**src/rtl/e_clk_pkg.sv**
```systemverilog
// -----------------------------------------------------------------------------
// e_clk_pkg
// Shared types and helpers for the E-clock buffer-enable window generator.
//   state_t     : per-channel window FSM encoding
//   wdt_width() : bit width of a saturating counter that must reach 'cycles'
//   chan_slice(): extracts channel c's field from a packed per-channel bus
// -----------------------------------------------------------------------------
package e_clk_pkg;

    typedef enum logic [1:0] {
        ST_IDLE   = 2'd0,
        ST_LEAD   = 2'd1,
        ST_ACTIVE = 2'd2,
        ST_TRAIL  = 2'd3
    } state_t;

    localparam int unsigned WDT_CYCLES_DEF = 32'd1024;
    localparam int unsigned WDT_W_DEF      = $clog2(WDT_CYCLES_DEF + 32'd1);

    // Upper bounds for the slice helper: 8 channels of at most 16-bit counts.
    localparam int unsigned MAX_CNT_W = 32'd16;
    localparam int unsigned MAX_BUS_W = 32'd128;

    function automatic int unsigned wdt_width(input int unsigned cycles);
        return $clog2(cycles + 32'd1);
    endfunction

    function automatic logic [MAX_CNT_W-1:0] chan_slice(
        input logic [MAX_BUS_W-1:0] bus,
        input int unsigned          c,
        input int unsigned          w
    );
        logic [MAX_BUS_W-1:0] shifted;
        logic [MAX_CNT_W-1:0] mask;
        shifted = bus >> (c * w);
        mask    = MAX_CNT_W'((32'd1 << w) - 32'd1);
        return shifted[MAX_CNT_W-1:0] & mask;
    endfunction

endpackage

```
**src/rtl/e_clk_window_chan.sv**
```systemverilog
// -----------------------------------------------------------------------------
// e_clk_window_chan
// One buffer-enable window: FSM, delay counter and registered output.
// The window opens LEAD cycles after a synchronised E rise and closes TRAIL
// cycles after a synchronised E fall.
//   i_clk, i_rst_n   : clock, async active-low reset
//   i_en             : channel enable (0 forces IDLE and inactive output)
//   i_rise, i_fall   : one-cycle edge pulses of the synchronised E
//   i_lead, i_trail  : delay counts, captured on the matching edge pulse
//   o_oe             : registered buffer enable, polarity from OE_POL_BIT
//   o_abort          : combinational, a fall arrived while still in LEAD
// -----------------------------------------------------------------------------
module e_clk_window_chan
    import e_clk_pkg::*;
#(
    parameter int   CNT_W      = 4,
    parameter logic OE_POL_BIT = 1'b1
) (
    input  logic             i_clk,
    input  logic             i_rst_n,
    input  logic             i_en,
    input  logic             i_rise,
    input  logic             i_fall,
    input  logic [CNT_W-1:0] i_lead,
    input  logic [CNT_W-1:0] i_trail,
    output logic             o_oe,
    output logic             o_abort
);

    state_t             r_state;
    state_t             w_state_nxt;
    logic [CNT_W-1:0]   r_cnt;
    logic [CNT_W-1:0]   w_cnt_nxt;
    logic               w_win;
    logic               r_oe;

    localparam logic [CNT_W-1:0] CNT_ZERO = {CNT_W{1'b0}};
    localparam logic [CNT_W-1:0] CNT_ONE  = CNT_W'(1'b1);

    assign w_win   = (r_state == ST_ACTIVE) || (r_state == ST_TRAIL);
    assign o_abort = i_en & i_fall & (r_state == ST_LEAD);
    assign o_oe    = r_oe;

    // Next-state and counter logic; a rise beats an expiring TRAIL (merge),
    // a fall beats an expiring LEAD (runt).
    always_comb begin
        w_state_nxt = r_state;
        w_cnt_nxt   = r_cnt;
        if (!i_en) begin
            w_state_nxt = ST_IDLE;
        end else begin
            case (r_state)
                ST_IDLE: begin
                    if (i_rise) begin
                        if (i_lead == CNT_ZERO) begin
                            w_state_nxt = ST_ACTIVE;
                        end else begin
                            w_state_nxt = ST_LEAD;
                            w_cnt_nxt   = i_lead - CNT_ONE;
                        end
                    end else begin
                        w_state_nxt = ST_IDLE;
                    end
                end
                ST_LEAD: begin
                    if (i_fall) begin
                        w_state_nxt = ST_IDLE;
                    end else if (r_cnt == CNT_ZERO) begin
                        w_state_nxt = ST_ACTIVE;
                    end else begin
                        w_cnt_nxt = r_cnt - CNT_ONE;
                    end
                end
                ST_ACTIVE: begin
                    if (i_fall) begin
                        if (i_trail == CNT_ZERO) begin
                            w_state_nxt = ST_IDLE;
                        end else begin
                            w_state_nxt = ST_TRAIL;
                            w_cnt_nxt   = i_trail - CNT_ONE;
                        end
                    end else begin
                        w_state_nxt = ST_ACTIVE;
                    end
                end
                ST_TRAIL: begin
                    if (i_rise) begin
                        w_state_nxt = ST_ACTIVE;
                    end else if (r_cnt == CNT_ZERO) begin
                        w_state_nxt = ST_IDLE;
                    end else begin
                        w_cnt_nxt = r_cnt - CNT_ONE;
                    end
                end
                default: begin
                    w_state_nxt = ST_IDLE;
                end
            endcase
        end
    end

    // State, counter and output register; a disabled channel drops its
    // output on the same edge that sends the FSM to IDLE.
    always_ff @(posedge i_clk or negedge i_rst_n) begin
        if (!i_rst_n) begin
            r_state <= ST_IDLE;
            r_cnt   <= CNT_ZERO;
            r_oe    <= ~OE_POL_BIT;
        end else begin
            r_state <= w_state_nxt;
            r_cnt   <= w_cnt_nxt;
            r_oe    <= (w_win & i_en) ^ ~OE_POL_BIT;
        end
    end

endmodule

```
**src/rtl/e_clk_window_gen.sv**
```systemverilog
// -----------------------------------------------------------------------------
// e_clk_window_gen
// Synchronises the 6809 E clock into the PLL domain and drives NCH
// independent buffer-enable windows (see e_clk_window_chan).
// Optional watchdog enabled by defining E_CLK_WATCHDOG_EN.
//   i_clk     : PLL clock
//   i_rst_n   : async active-low reset
//   i_e_clk   : raw E clock (asynchronous)
//   i_ch_en   : per-channel enable
//   i_lead    : per-channel rise delay, channel c at [c*CNT_W +: CNT_W]
//   i_trail   : per-channel fall delay, same packing
//   o_oe      : per-channel buffer enable, polarity from OE_POL
//   o_e_sync  : synchronised E (last synchroniser stage)
//   o_runt    : one-cycle pulse when an enabled channel aborts a LEAD count
//   o_e_lost  : watchdog flag (constant 0 without E_CLK_WATCHDOG_EN)
// -----------------------------------------------------------------------------
module e_clk_window_gen
    import e_clk_pkg::*;
#(
    parameter int             NCH         = 4,
    parameter int             CNT_W       = 4,
    parameter int             SYNC_STAGES = 2,
    parameter logic [NCH-1:0] OE_POL      = {NCH{1'b1}},
    parameter int             WDT_CYCLES  = WDT_CYCLES_DEF
) (
    input  logic                 i_clk,
    input  logic                 i_rst_n,
    input  logic                 i_e_clk,
    input  logic [NCH-1:0]       i_ch_en,
    input  logic [NCH*CNT_W-1:0] i_lead,
    input  logic [NCH*CNT_W-1:0] i_trail,
    output logic [NCH-1:0]       o_oe,
    output logic                 o_e_sync,
    output logic                 o_runt,
    output logic                 o_e_lost
);

    logic [SYNC_STAGES-1:0] r_sync;
    logic                   r_e_prev;
    logic                   w_e_s;
    logic                   w_rise;
    logic                   w_fall;
    logic                   w_kill;
    logic [NCH-1:0]         w_ch_en;
    logic [NCH-1:0]         w_abort;
    logic                   r_runt;
    logic [MAX_BUS_W-1:0]   w_lead_bus;
    logic [MAX_BUS_W-1:0]   w_trail_bus;

    assign w_e_s    = r_sync[SYNC_STAGES-1];
    assign w_rise   = w_e_s & ~r_e_prev;
    assign w_fall   = ~w_e_s & r_e_prev;
    assign o_e_sync = w_e_s;
    assign o_runt   = r_runt;
    assign w_ch_en  = i_ch_en & ~{NCH{w_kill}};

    assign w_lead_bus  = MAX_BUS_W'(i_lead);
    assign w_trail_bus = MAX_BUS_W'(i_trail);

    // E synchroniser, previous-value flop for edge detection and runt flag.
    always_ff @(posedge i_clk or negedge i_rst_n) begin
        if (!i_rst_n) begin
            r_sync   <= {SYNC_STAGES{1'b0}};
            r_e_prev <= 1'b0;
            r_runt   <= 1'b0;
        end else begin
            r_sync   <= {r_sync[SYNC_STAGES-2:0], i_e_clk};
            r_e_prev <= w_e_s;
            r_runt   <= |w_abort;
        end
    end

`ifdef E_CLK_WATCHDOG_EN
    localparam int unsigned      WDT_W   = wdt_width(WDT_CYCLES);
    localparam logic [WDT_W-1:0] WDT_MAX = WDT_W'(WDT_CYCLES);

    logic [WDT_W-1:0] r_wdt;
    logic             r_e_lost;
    logic             w_edge;

    assign w_edge   = w_rise | w_fall;
    // A detected edge wins over an expired count so that edge restarts normal operation.
    assign w_kill   = (r_wdt == WDT_MAX) & ~w_edge;
    assign o_e_lost = r_e_lost;

    // Saturating count of cycles since the last E edge.
    always_ff @(posedge i_clk or negedge i_rst_n) begin
        if (!i_rst_n) begin
            r_wdt    <= {WDT_W{1'b0}};
            r_e_lost <= 1'b0;
        end else begin
            if (w_edge) begin
                r_wdt <= {WDT_W{1'b0}};
            end else if (r_wdt == WDT_MAX) begin
                r_wdt <= r_wdt;
            end else begin
                r_wdt <= r_wdt + WDT_W'(1'b1);
            end
            r_e_lost <= w_kill;
        end
    end
`else
    assign w_kill   = 1'b0;
    assign o_e_lost = 1'b0;
`endif

    for (genvar c = 0; c < NCH; c++) begin : g_ch
        logic [CNT_W-1:0] w_lead_c;
        logic [CNT_W-1:0] w_trail_c;

        assign w_lead_c  = CNT_W'(chan_slice(w_lead_bus, c, CNT_W));
        assign w_trail_c = CNT_W'(chan_slice(w_trail_bus, c, CNT_W));

        e_clk_window_chan #(
            .CNT_W      (CNT_W),
            .OE_POL_BIT (OE_POL[c])
        ) u_chan (
            .i_clk   (i_clk),
            .i_rst_n (i_rst_n),
            .i_en    (w_ch_en[c]),
            .i_rise  (w_rise),
            .i_fall  (w_fall),
            .i_lead  (w_lead_c),
            .i_trail (w_trail_c),
            .o_oe    (o_oe[c]),
            .o_abort (w_abort[c])
        );
    end

endmodule

```
**config.mk**
```make
export PLATFORM = asap7
export DESIGN_NAME = e_clk_window_gen
export DESIGN_NICKNAME = d
export VERILOG_FILES = /design/src/rtl/e_clk_pkg.sv /design/src/rtl/e_clk_window_chan.sv /design/src/rtl/e_clk_window_gen.sv
export SDC_FILE = /design/constraint.sdc
export NUM_CORES = 1
export LEC_CHECK = 0
export BUFFER_PORTS_ARGS = -buffer_cell BUFx2_ASAP7_75t_R
export CAP_MARGIN = 40
export CORE_UTILIZATION = 62
export CORNER = WC
export DETAILED_ROUTE_END_ITERATION = 8
export PLACE_DENSITY = 0.95
export SLEW_MARGIN = 10
export SYNTH_ARGS = -nofsm -noshare
export SYNTH_HDL_FRONTEND = slang
export SYNTH_SLANG_ARGS = --single-unit
export TNS_END_PERCENT = 100
```
**constraint.sdc**
```tcl
# times in ps, capacitances in fF
create_clock -name i_clk -period 770 [get_ports i_clk]
set_input_delay 77 -clock i_clk [delete_from_list [all_inputs] [get_ports i_clk]]
set_output_delay 77 -clock i_clk [all_outputs]
set_load 0.5 [all_outputs]
```
==> results.cfg, run 1 <==
[cts]
path_clk_slew_ps = 47
cts.hold.buffers_added = 1
insertion_delay_ps = 78
root_buffer = BUFx2
cts-resized-gates = 0
post-cts-setup-buffers = 0
cts_buffer_depth = 2
cts_inserted_buffers = 5
cts_tree = built
h-tree-depth = 2
clock_sinks = 32

[power_and_ir_drop]
p_per_area_nw_per_um2 = 3151
ir_drop_mv = 0.8340
total_power_mw = 0.1310
p_leak_nw = 398.2

[worst_setup_path]
critPathTopFamily = simple AND/OR/NAND/NOR gates
start_kind = flip-flop
worst_ep_arrival_time_ps = 535
cp-end-kind = flip-flop
crit_type = flip-flop to flip-flop
ff2ff_setup_slack_ps = 291
worstPathRequired_ps = 826
crit_path_cell_trace = INVx1 > AND3x1 > OR5x1 > NAND2x2 > OA21x2
slowest_stage = DFFASRHQNx1
max_stage_delay_ps = 161
crit_buf_inv = 1
cp_max_fo = 13

[global_route]
grt_pass1_wl_mm = 1.099
grt_pass1_vias = 2538
grtUsageTotal = 0.09313
grt_max_degree = 33
overflow = 0

[job]
maxCapViolCount = 0

[yosys]
avgSynthCellArea_um2 = 0.1309
syn_inst = 276
yosys.area.top_type_share = 0.3359
yosysTopAreaCell = DFFASRHQNx1
yosysWarnings = 1
synth_area_leaders = DFFASRHQNx1, OA211x2, AND2x2
synthArstFlopShare = 1.000
synth-seq-area-share = 0.3359
synth.ff_latch_count = 32
synth_area_um2 = 36.12
synth_cell_types = 44
synthFlopType = DFFASRHQNx1

[floorplanning]
die_w_um = 9.632
rows = 27
dieArea_um2 = 92.78
pin_count = 46
start_util = 0.6553
die_h_um = 9.632
core_um2 = 55.11

[placement]
globalplace.congestion = 0.5778
post-dp-hpwl_um = 530.9
portBuffers = 44
place_area_um2 = 40.72
dp_cells = 391

[sta]
skew_ps = 7.278
whs_ps = 19.48
max_slew_margin = 0.3283
setup-tns-final_ps = 0
drv_slew = 0
clock.fmax_ghz = 2.088
hold_viol = 0
rsz0062_at_grt = false
period_share = 0.6220
finalCriticalPeriod_ps = 478.9
setup_violations = 0
worstMarginPinSlew_ps = 214.9

[routing]
routedWlPerCell_um = 1.690
m2_length_um = 226
antenna_left = 0
wl_m3_um = 337
avgViaCountPerCell = 6.875
wl_m4_um = 91
detail_route.first_pass.iterations = 4
drc = 0
wirelength_um = 676
vias = 2750
drtIter0Drc = 63

[layout]
insertedDiodeCount = 0
fill_cells = 270
nets = 384
syn_to_final_growth_pct = 15.14
seqCellArea_um2 = 12.13
multi_input_area_um2 = 20.28
design_area_um2 = 41.58
drive_above_1_share = 0.4075
instances_no_fill = 400

[run_status]
outcome = finished, final reports clean

[hold_path]
hold_class = input port to flip-flop
[cell usage after synthesis, types with 2 or more instances]
cell type     n
INVx1        41
DFFASRHQNx1  32
AND2x2       21
NAND2x1      21
OA211x2      16
OA21x2       15
OR3x1        10
OR4x1        10
AO21x1        9
AND3x1        8
XNOR2x2       8
AOI21x1       7
BUFx2         7
OAI21x1       7
OR2x2         7
NOR2x1        6
AO32x1        5
AND4x1        4
BUFx3         4
AND4x2        3
OA22x2        3
OR5x1         3
XOR2x2        3
AND5x1        2
AO211x2       2
BUFx12f       2
OA222x2       2
OAI22x1       2
[path summary, 6_finish.rpt]
| path | endpoint | startpoint | cells after the start |
|---|---|---|---|
| setup / recovery | g_ch[3].u_chan.r_cnt[0] | g_ch[3].u_chan.r_state[1] | 5 |
| hold / removal | r_sync[0] | i_e_clk | 2 |
| setup reg to reg | g_ch[3].u_chan.r_cnt[0] | g_ch[3].u_chan.r_state[1] | 5 |
| hold reg to reg | r_sync[1] | r_sync[0] | 1 |
| max in group asynchronous | g_ch[0].u_chan.r_cnt[2] | i_rst_n | 1 |
| min in group asynchronous | g_ch[0].u_chan.r_state[0] | i_rst_n | 1 |
[layout by cell type, fill, tap and decap left out, drive strengths merged]
cell	synthesis	routed
OR3	10	10
OA222	2	2
AO221	2	2
NAND2	22	22
OR5	3	3
XOR2	3	3
NOR3	1	1
NOR2	7	7
TIELO	1	1
AOI221	1	1
AOI211	1	1
OA22	3	3
AOI22	1	1
OA21	15	15
AOI21	7	7
XNOR2	8	8
AO32	5	5
OR4	10	10
AND2	22	22
AO21	10	10
OAI21	7	7
AO211	2	2
TIEHI	1	32
AND4	7	7
OR2	7	7
OAI22	2	2
BUF	14	52
AND3	8	8
INV	43	44
OA211	16	16
DFFASRHQN	32	32
AND5	3	3
[worst reg2reg max path, stage delays in order (launching register included)]
cell         delay [ps]
DFFASRHQNx1         161
INVx1                59
AND3x1               36
OR5x1               111
NAND2x2              50
OA21x2               42
[metal layers]
layer,vias to the layer above,global-route usage,part of all wire
M1,1065,-,-
M2,1453,0.2005,0.33
M3,213,0.1899,0.50
M4,19,0.03851,0.13
M5,0,0.02507,0.030
M6,0,0,0
M7,-,0,0
[state kept, by name, summed over array words and instances (netlist names)]
| signal | cells |
|---|---|
| g_ch.u_chan.o_oe | 4 |
| g_ch.u_chan.r_state | 8 |
| o_runt | 1 |
| r_sync | 2 |
| g_ch.u_chan.r_cnt | 16 |
| r_e_prev | 1 |
[report_power, final]
group          switching, mW  total [mW]  internal, mW  leakage (nW)
sequential           0.00968      0.0544        0.0447          73.5
clock                 0.0133      0.0257        0.0124          12.4
combinational         0.0222      0.0509        0.0284           312
[final cells by class]
cell class              count  area share
tie cells                  33     0.03471
repair buffers             45     0.07889
flip-flops and latches     32      0.2917
multi-input cells         185      0.4877
clock buffers               7     0.01718
inverters                  43     0.05014
well taps                  54     0.03787
clock inverters             1    0.001753
[per-stage QoR]
step / worst slack (ps) / utilization
after floorplan: 382.1 / -
after global placement: 314.1 / 0.7389
after detailed placement: 296.6 / 0.7389
after CTS: 294.4 / 0.7545
after global routing: 282.2 / 0.7545
final: 291.1 / 0.7545
[cell families after synthesis]
| family | after synthesis | synth area share |
|---|---|---|
| AND/OR/NAND/NOR | 100 | 0.2669 |
| AO/OA/AOI/OAI | 74 | 0.2459 |
| buffers and inverters | 57 | 0.1001 |
| flip-flops | 32 | 0.3359 |
| XOR/XNOR | 11 | 0.04885 |
| other | 2 | 0.002422 |
Power figures use the tool's default switching activity.
==> run 2: changes to the inputs <==
--- a/config.mk
+++ b/config.mk
@@ -7,10 +7,10 @@
 export LEC_CHECK = 0
 export BUFFER_PORTS_ARGS = -buffer_cell BUFx2_ASAP7_75t_R
 export CAP_MARGIN = 40
-export CORE_UTILIZATION = 62
+export CORE_UTILIZATION = 57
 export CORNER = WC
 export DETAILED_ROUTE_END_ITERATION = 8
-export PLACE_DENSITY = 0.95
+export PLACE_DENSITY = 0.9
 export SLEW_MARGIN = 10
 export SYNTH_ARGS = -nofsm -noshare
 export SYNTH_HDL_FRONTEND = slang
==> constraint.sdc (replaced) <==
# times in ps, capacitances in fF
create_clock -name i_clk -period 442 [get_ports i_clk]
set_input_delay 44.2 -clock i_clk [delete_from_list [all_inputs] [get_ports i_clk]]
set_output_delay 44.2 -clock i_clk [all_outputs]
set_load 0.5 [all_outputs]
==> run 2 against run 1 <==
  * Utilization shrank 5.9 points
  * First-iteration DRC count shrank 4.8%
  * Sequential power is 70% higher
  * Clock skew is 0.64 ps higher
  * Critical endpoint is now g_ch[0].u_chan.r_cnt[2]
  * Worst hold slack worse by 19 ps
  * Largest cell class unchanged
  * Setup slack worse by 280 ps
  * Total power grew 76%
  * Sequential share of layout area is 0.90 points lower
  * Highest routed layer unchanged
  * Clock power up 76%
  * Register-to-register slack lost 280 ps
  * Flip-flop and latch count is the same
  * Non-clock buffer count is 15 higher
==> results.cfg, run 2 (same netlist as run 1, synthesis figures left out) <==
[cts]
clock_sinks = 32
h-tree-depth = 2
cts-resized-gates = 0
root_buffer = BUFx2
cts_tree = built
insertion_delay_ps = 77
cts_inserted_buffers = 5
cts_buffer_depth = 2
path_clk_slew_ps = 50

[worst_setup_path]
cp_max_fo = 6
worstPathRequired_ps = 491
worst_ep_arrival_time_ps = 479
max_stage_delay_ps = 140
start_kind = flip-flop
crit_type = flip-flop to flip-flop
cp-end-kind = flip-flop
slowest_stage = DFFASRHQNx1
crit_path_cell_trace = BUFx2 > OR4x1 > AND5x1 > NAND2x1 > OA21x2

[sta]
worstMarginPinSlew_ps = 214.0
hold_viol = 0
max_slew_margin = 0.3312
setup_violations = 0
drv_slew = 0
setup-tns-final_ps = 0
period_share = 0.9742
rsz0062_at_grt = false
clock.fmax_ghz = 2.322
whs_ps = 0.2378
finalCriticalPeriod_ps = 430.6
skew_ps = 7.918

[layout]
insertedDiodeCount = 0
drive_above_1_share = 0.4321
syn_to_final_growth_pct = 18.81
nets = 399
top_register = g_ch.u_chan.r_cnt
final_common_cell = BUFx2
layout_common_cells = BUFx2, INVx1, DFFASRHQNx1, TIEHIx1
fill_cells = 329
largest_reg_flops = 16

[routing]
drtIter0Drc = 60
avgViaCountPerCell = 6.563
antenna_left = 0
detail_route.first_pass.iterations = 4
drc = 0
m2_length_um = 256
routedWlPerCell_um = 1.621
wl_m4_um = 72
wirelength_um = 679
vias = 2750
wl_m3_um = 332

[global_route]
grt_max_degree = 33
overflow = 0
grt_pass1_vias = 2574
grtUsageTotal = 0.08640
grt_pass1_wl_mm = 1.136

[power_and_ir_drop]
ir_drop_mv = 1.500
intPower_mw = 0.1505
power_frac_clock = 0.196
p_per_area_nw_per_um2 = 5364
comb_power_share = 0.402
swShare = 0.3444
seq_power_share = 0.401
p_sw_mw = 0.07927
p_leak_nw = 419.4

[placement]
portBuffers = 44
post-dp-hpwl_um = 540
globalplace.congestion = 0.6068

[floorplanning]
pin_count = 46
core_um2 = 61.73
die_h_um = 9.959
rows = 29
start_util = 0.5850
die_w_um = 9.959
dieArea_um2 = 99.18

[job]
maxCapViolCount = 0

[hold_path]
hold_class = input port to asynchronous set/reset pin

[run_status]
outcome = finished, final reports clean
-- run 2: worst max-delay path: cells and delay by family (launching register included) --
kind / cells / cell delay (ps)
flip-flops: 1 / 140
buffers and inverters: 1 / 58
AND/OR/NAND/NOR: 3 / 156
AO/OA/AOI/OAI: 1 / 48
-- run 2: power groups by stage --
| stage | registers (mW) | clock network [mW] | logic [mW] |
|---|---|---|---|
| 3_3_place_gp | 0.0936 | 0 | 0.0897 |
| 5_1_grt | 0.0937 | 0.0473 | 0.0970 |
| 2_1_floorplan | 0.0908 | 0 | 0.0786 |
| 4_1_cts | 0.0921 | 0.0459 | 0.0920 |
| 3_5_place_dp | 0.0934 | 0 | 0.0913 |
| 6_report | 0.0924 | 0.0452 | 0.0926 |
-- run 2: timing repair --
action / 4_1_cts / 5_1_grt
setup endpoints to repair: 0 / 1
setup buffers: 0 / 1
hold buffers: 6 / 0
hold endpoints to repair: 6 / 0
-- run 2: final timing paths --
check / startpoint / end / slack, ps / cells after the start
setup / recovery: r_e_prev / g_ch[0].u_chan.r_cnt[2] / 11 / 5
hold / removal: i_rst_n / r_sync[0] / 0.2 / 1
setup reg to reg: r_e_prev / g_ch[0].u_chan.r_cnt[2] / 11 / 5
hold reg to reg: r_sync[0] / r_sync[1] / 64 / 1
max in group asynchronous: i_rst_n / g_ch[1].u_chan.r_cnt[2] / 391 / 1
min in group i_clk: i_e_clk / r_sync[0] / 13 / 3
-- run 2: metrics by stage --
stage | total power [mW] | utilization | worst slack (ps) | std cells | cell area, um^2
after global placement | 0.1833 | 0.6741 | 29.08 | 404 | 41.61
after global routing | 0.2380 | 0.6951 | 0.5137 | 419 | 42.91
after CTS | 0.2300 | 0.6939 | 10.62 | 418 | 42.84
final | 0.2302 | 0.6951 | 11.41 | 419 | 42.91
after detailed placement | 0.1847 | 0.6741 | 19.71 | 404 | 41.61
after floorplan | 0.1694 | - | 54.12 | 307 | 37.47
-- run 2: cell type report --
type	count	area [um^2]	area share
sequential	32	12.13	0.2827
timing repair buffer	60	4.491	0.1047
tie	33	1.443	0.03364
clock buffer	7	0.7144	0.01665
multi-input combinational	185	20.28	0.4726
tap	58	1.691	0.03942
clock inverter	1	0.07290	0.001699
inverter	43	2.085	0.04859
-- run 2: routing by layer --
metal,share of wire,track usage
M7,0,0
M2,0.38,0.1924
M5,0.027,0.02114
M4,0.11,0.03060
M6,0,0
M3,0.49,0.1753
==> run 3: changes to the inputs <==
--- a/config.mk
+++ b/config.mk
@@ -5,9 +5,11 @@
 export SDC_FILE = /design/constraint.sdc
 export NUM_CORES = 1
 export LEC_CHECK = 0
+export ABC_AREA = 1
 export BUFFER_PORTS_ARGS = -buffer_cell BUFx2_ASAP7_75t_R
 export CAP_MARGIN = 40
-export CORE_UTILIZATION = 57
+export CORE_MARGIN = 1
+export CORE_UTILIZATION = 59
 export CORNER = WC
 export DETAILED_ROUTE_END_ITERATION = 8
 export PLACE_DENSITY = 0.9
==> run 3 against run 2 <==
  * Flip-flop and latch count unchanged
  * Sequential share of layout area down 5.4 points
  * Global-route usage about the same
  * Via count up 19%
  * Maximum frequency up 0.76%
  * Clock skew up 0.50 ps
  * Synthesized area up 27%
  * Non-clock buffer count up 1
  * Clock power down 1%
  * Critical path depth up 3
  * Critical endpoint is now g_ch[2].u_chan.r_cnt[0]
==> results.cfg, run 3 <==
[run_status]
outcome = finished, final reports clean

[hold_path]
hold_class = input port to asynchronous set/reset pin

[worst_setup_path]
worstPathRequired_ps = 488
cp_max_fo = 8
reg2reg_depth = 8
start_kind = flip-flop
ff2ff_setup_slack_ps = 15
crit_type = flip-flop to flip-flop
r2r-end = g_ch[2].u_chan.r_cnt[0]
cp-end-kind = flip-flop
worst_ep_arrival_time_ps = 473
reg2reg_from = r_sync[1]

[layout]
nets = 520
syn_to_final_growth_pct = 15.33
fill_cells = 404
top_register = g_ch.u_chan.r_cnt
insertedDiodeCount = 0
drive_above_1_share = 0.2407
layout_common_cells = INVx1, BUFx2, NOR2x1, NAND2x1, OAI21x1
design_area_um2 = 53.10
final_common_cell = INVx1
largest_reg_flops = 16

[floorplanning]
die_w_um = 10.83
pin_count = 46
core_um2 = 76.05
die_h_um = 10.83
rows = 32
start_util = 0.6055
dieArea_um2 = 117.4

[placement]
place_area_um2 = 51.86
portBuffers = 44
globalplace.congestion = 0.5568
post-dp-hpwl_um = 670.3

[routing]
drc = 0
vias = 3277
routedWlPerCell_um = 1.449
detail_route.first_pass.iterations = 3
avgViaCountPerCell = 6.002
antenna_left = 0
drtIter0Drc = 77
wirelength_um = 791

[yosys]
synthFlopType = DFFASRHQNx1
syn_inst = 397
yosysTopAreaCell = DFFASRHQNx1
synth_common_cells = INVx1, NAND2x1, NOR2x1
yosysWarnings = 1
synth_area_leaders = DFFASRHQNx1, NAND2x1, NOR2x1
avgSynthCellArea_um2 = 0.1160
synth_cell_types = 34
synth_area_um2 = 46.04
yosysMostFrequentCell = INVx1
synth-seq-area-share = 0.2635
synthArstFlopShare = 1.000
yosys.area.top_type_share = 0.2635
synth.ff_latch_count = 32

[power_and_ir_drop]
p_per_area_nw_per_um2 = 5983
p_leak_nw = 493.0
ir_drop_mv = 1.533

[global_route]
grt_max_degree = 33
grt_pass1_wl_mm = 1.386
overflow = 0
grt_pass1_vias = 3312
grtUsageTotal = 0.08622

[cts]
clock_sinks = 32
root_buffer = BUFx2
cts_tree = built
insertion_delay_ps = 76
path_clk_slew_ps = 51
cts_inserted_buffers = 5
h-tree-depth = 2
cts_buffer_depth = 2

[job]
maxCapViolCount = 0

[sta]
max_slew_margin = 0.3224
setup_violations = 0
rsz0062_at_grt = false
clock.fmax_ghz = 2.340
worstMarginPinSlew_ps = 216.8
hold_viol = 0
finalCriticalPeriod_ps = 427.4
setup-tns-final_ps = 0
drv_slew = 0
skew_ps = 8.417
period_share = 0.9669
-- run 3: per-layer routing --
| metal | global-route usage | up-vias | wire [um] | part of all wire |
|---|---|---|---|---|
| M1 | - | 1361 | - | - |
| M2 | 0.1908 | 1747 | 295 | 0.37 |
| M3 | 0.1857 | 147 | 418 | 0.53 |
| M4 | 0.01705 | 22 | 57 | 0.072 |
| M5 | 0.02326 | 0 | 21 | 0.027 |
| M6 | 0 | 0 | 0 | 0 |
| M7 | 0 | - | 0 | 0 |
-- run 3: cells by family after synthesis --
group,after synthesis,share of synthesized area
buffers and inverters,93,0.1124
other,2,0.001900
xor gates and xnor gates,8,0.02787
AOI/OAI and AO/OA,88,0.2175
and+or+nand+nor,174,0.3768
DFF,32,0.2635
-- run 3: worst max path at each step --
stage / start / to / depth (start not counted)
after floorplan: r_sync[1] / g_ch[2].u_chan.r_cnt[1] / 8
after global placement: r_sync[1] / g_ch[2].u_chan.r_cnt[0] / 8
after detailed placement: r_sync[1] / g_ch[2].u_chan.r_cnt[0] / 8
after CTS: r_e_prev / g_ch[0].u_chan.r_cnt[1] / 6
after global routing: r_sync[1] / g_ch[3].u_chan.r_cnt[3] / 8
final: r_sync[1] / g_ch[2].u_chan.r_cnt[0] / 8
-- run 3: layout make-up --
cell class | instances | area (um^2) | share of cell area
inverters | 78 | 3.762 | 0.07084
clock buffers | 7 | 0.7144 | 0.01345
multi-input cells | 270 | 28.65 | 0.5395
flip-flops and latches | 32 | 12.13 | 0.2284
well taps | 64 | 1.866 | 0.03515
repair buffers | 61 | 4.461 | 0.08402
tie cells | 33 | 1.443 | 0.02718
clock inverters | 1 | 0.07290 | 0.001373
-- run 3: critical path: stages (launching register included) --
cell and delay, ps:
DFFASRHQNx1 122, BUFx2 52, NOR2x2 39, NOR2x1 39, OAI21x1 44, INVx2 29
NOR2x2 29, INVx3 20, OAI21x1 20
-- run 3: report_power, final --
group,switching [mW],internal [mW],total (mW)
registers,0.0183,0.0835,0.102
logic,0.104,0.0671,0.171
clock network,0.0230,0.0217,0.0447
total,0.145,0.172,0.318
-- run 3: through the flow --
step,utilization,instances,setup slack (ps),power (mW),hold WS (ps)
after floorplan,-,428,41.58,0.2513,15.95
after global placement,0.6819,532,27.83,0.2696,51.14
after detailed placement,0.6819,532,23.74,0.2732,51.11
after CTS,0.6952,543,14.28,0.3178,2.251
after global routing,0.6982,546,5.543,0.3315,2.086
final,0.6982,546,14.65,0.3177,0.8711
-- run 3: what timing repair did --
action,CTS,global route
endpoints found under the setup margin,0,1
gates resized for setup,0,0
hold endpoints to repair,2,1
hold buffers,3,1
setup buffers,0,2
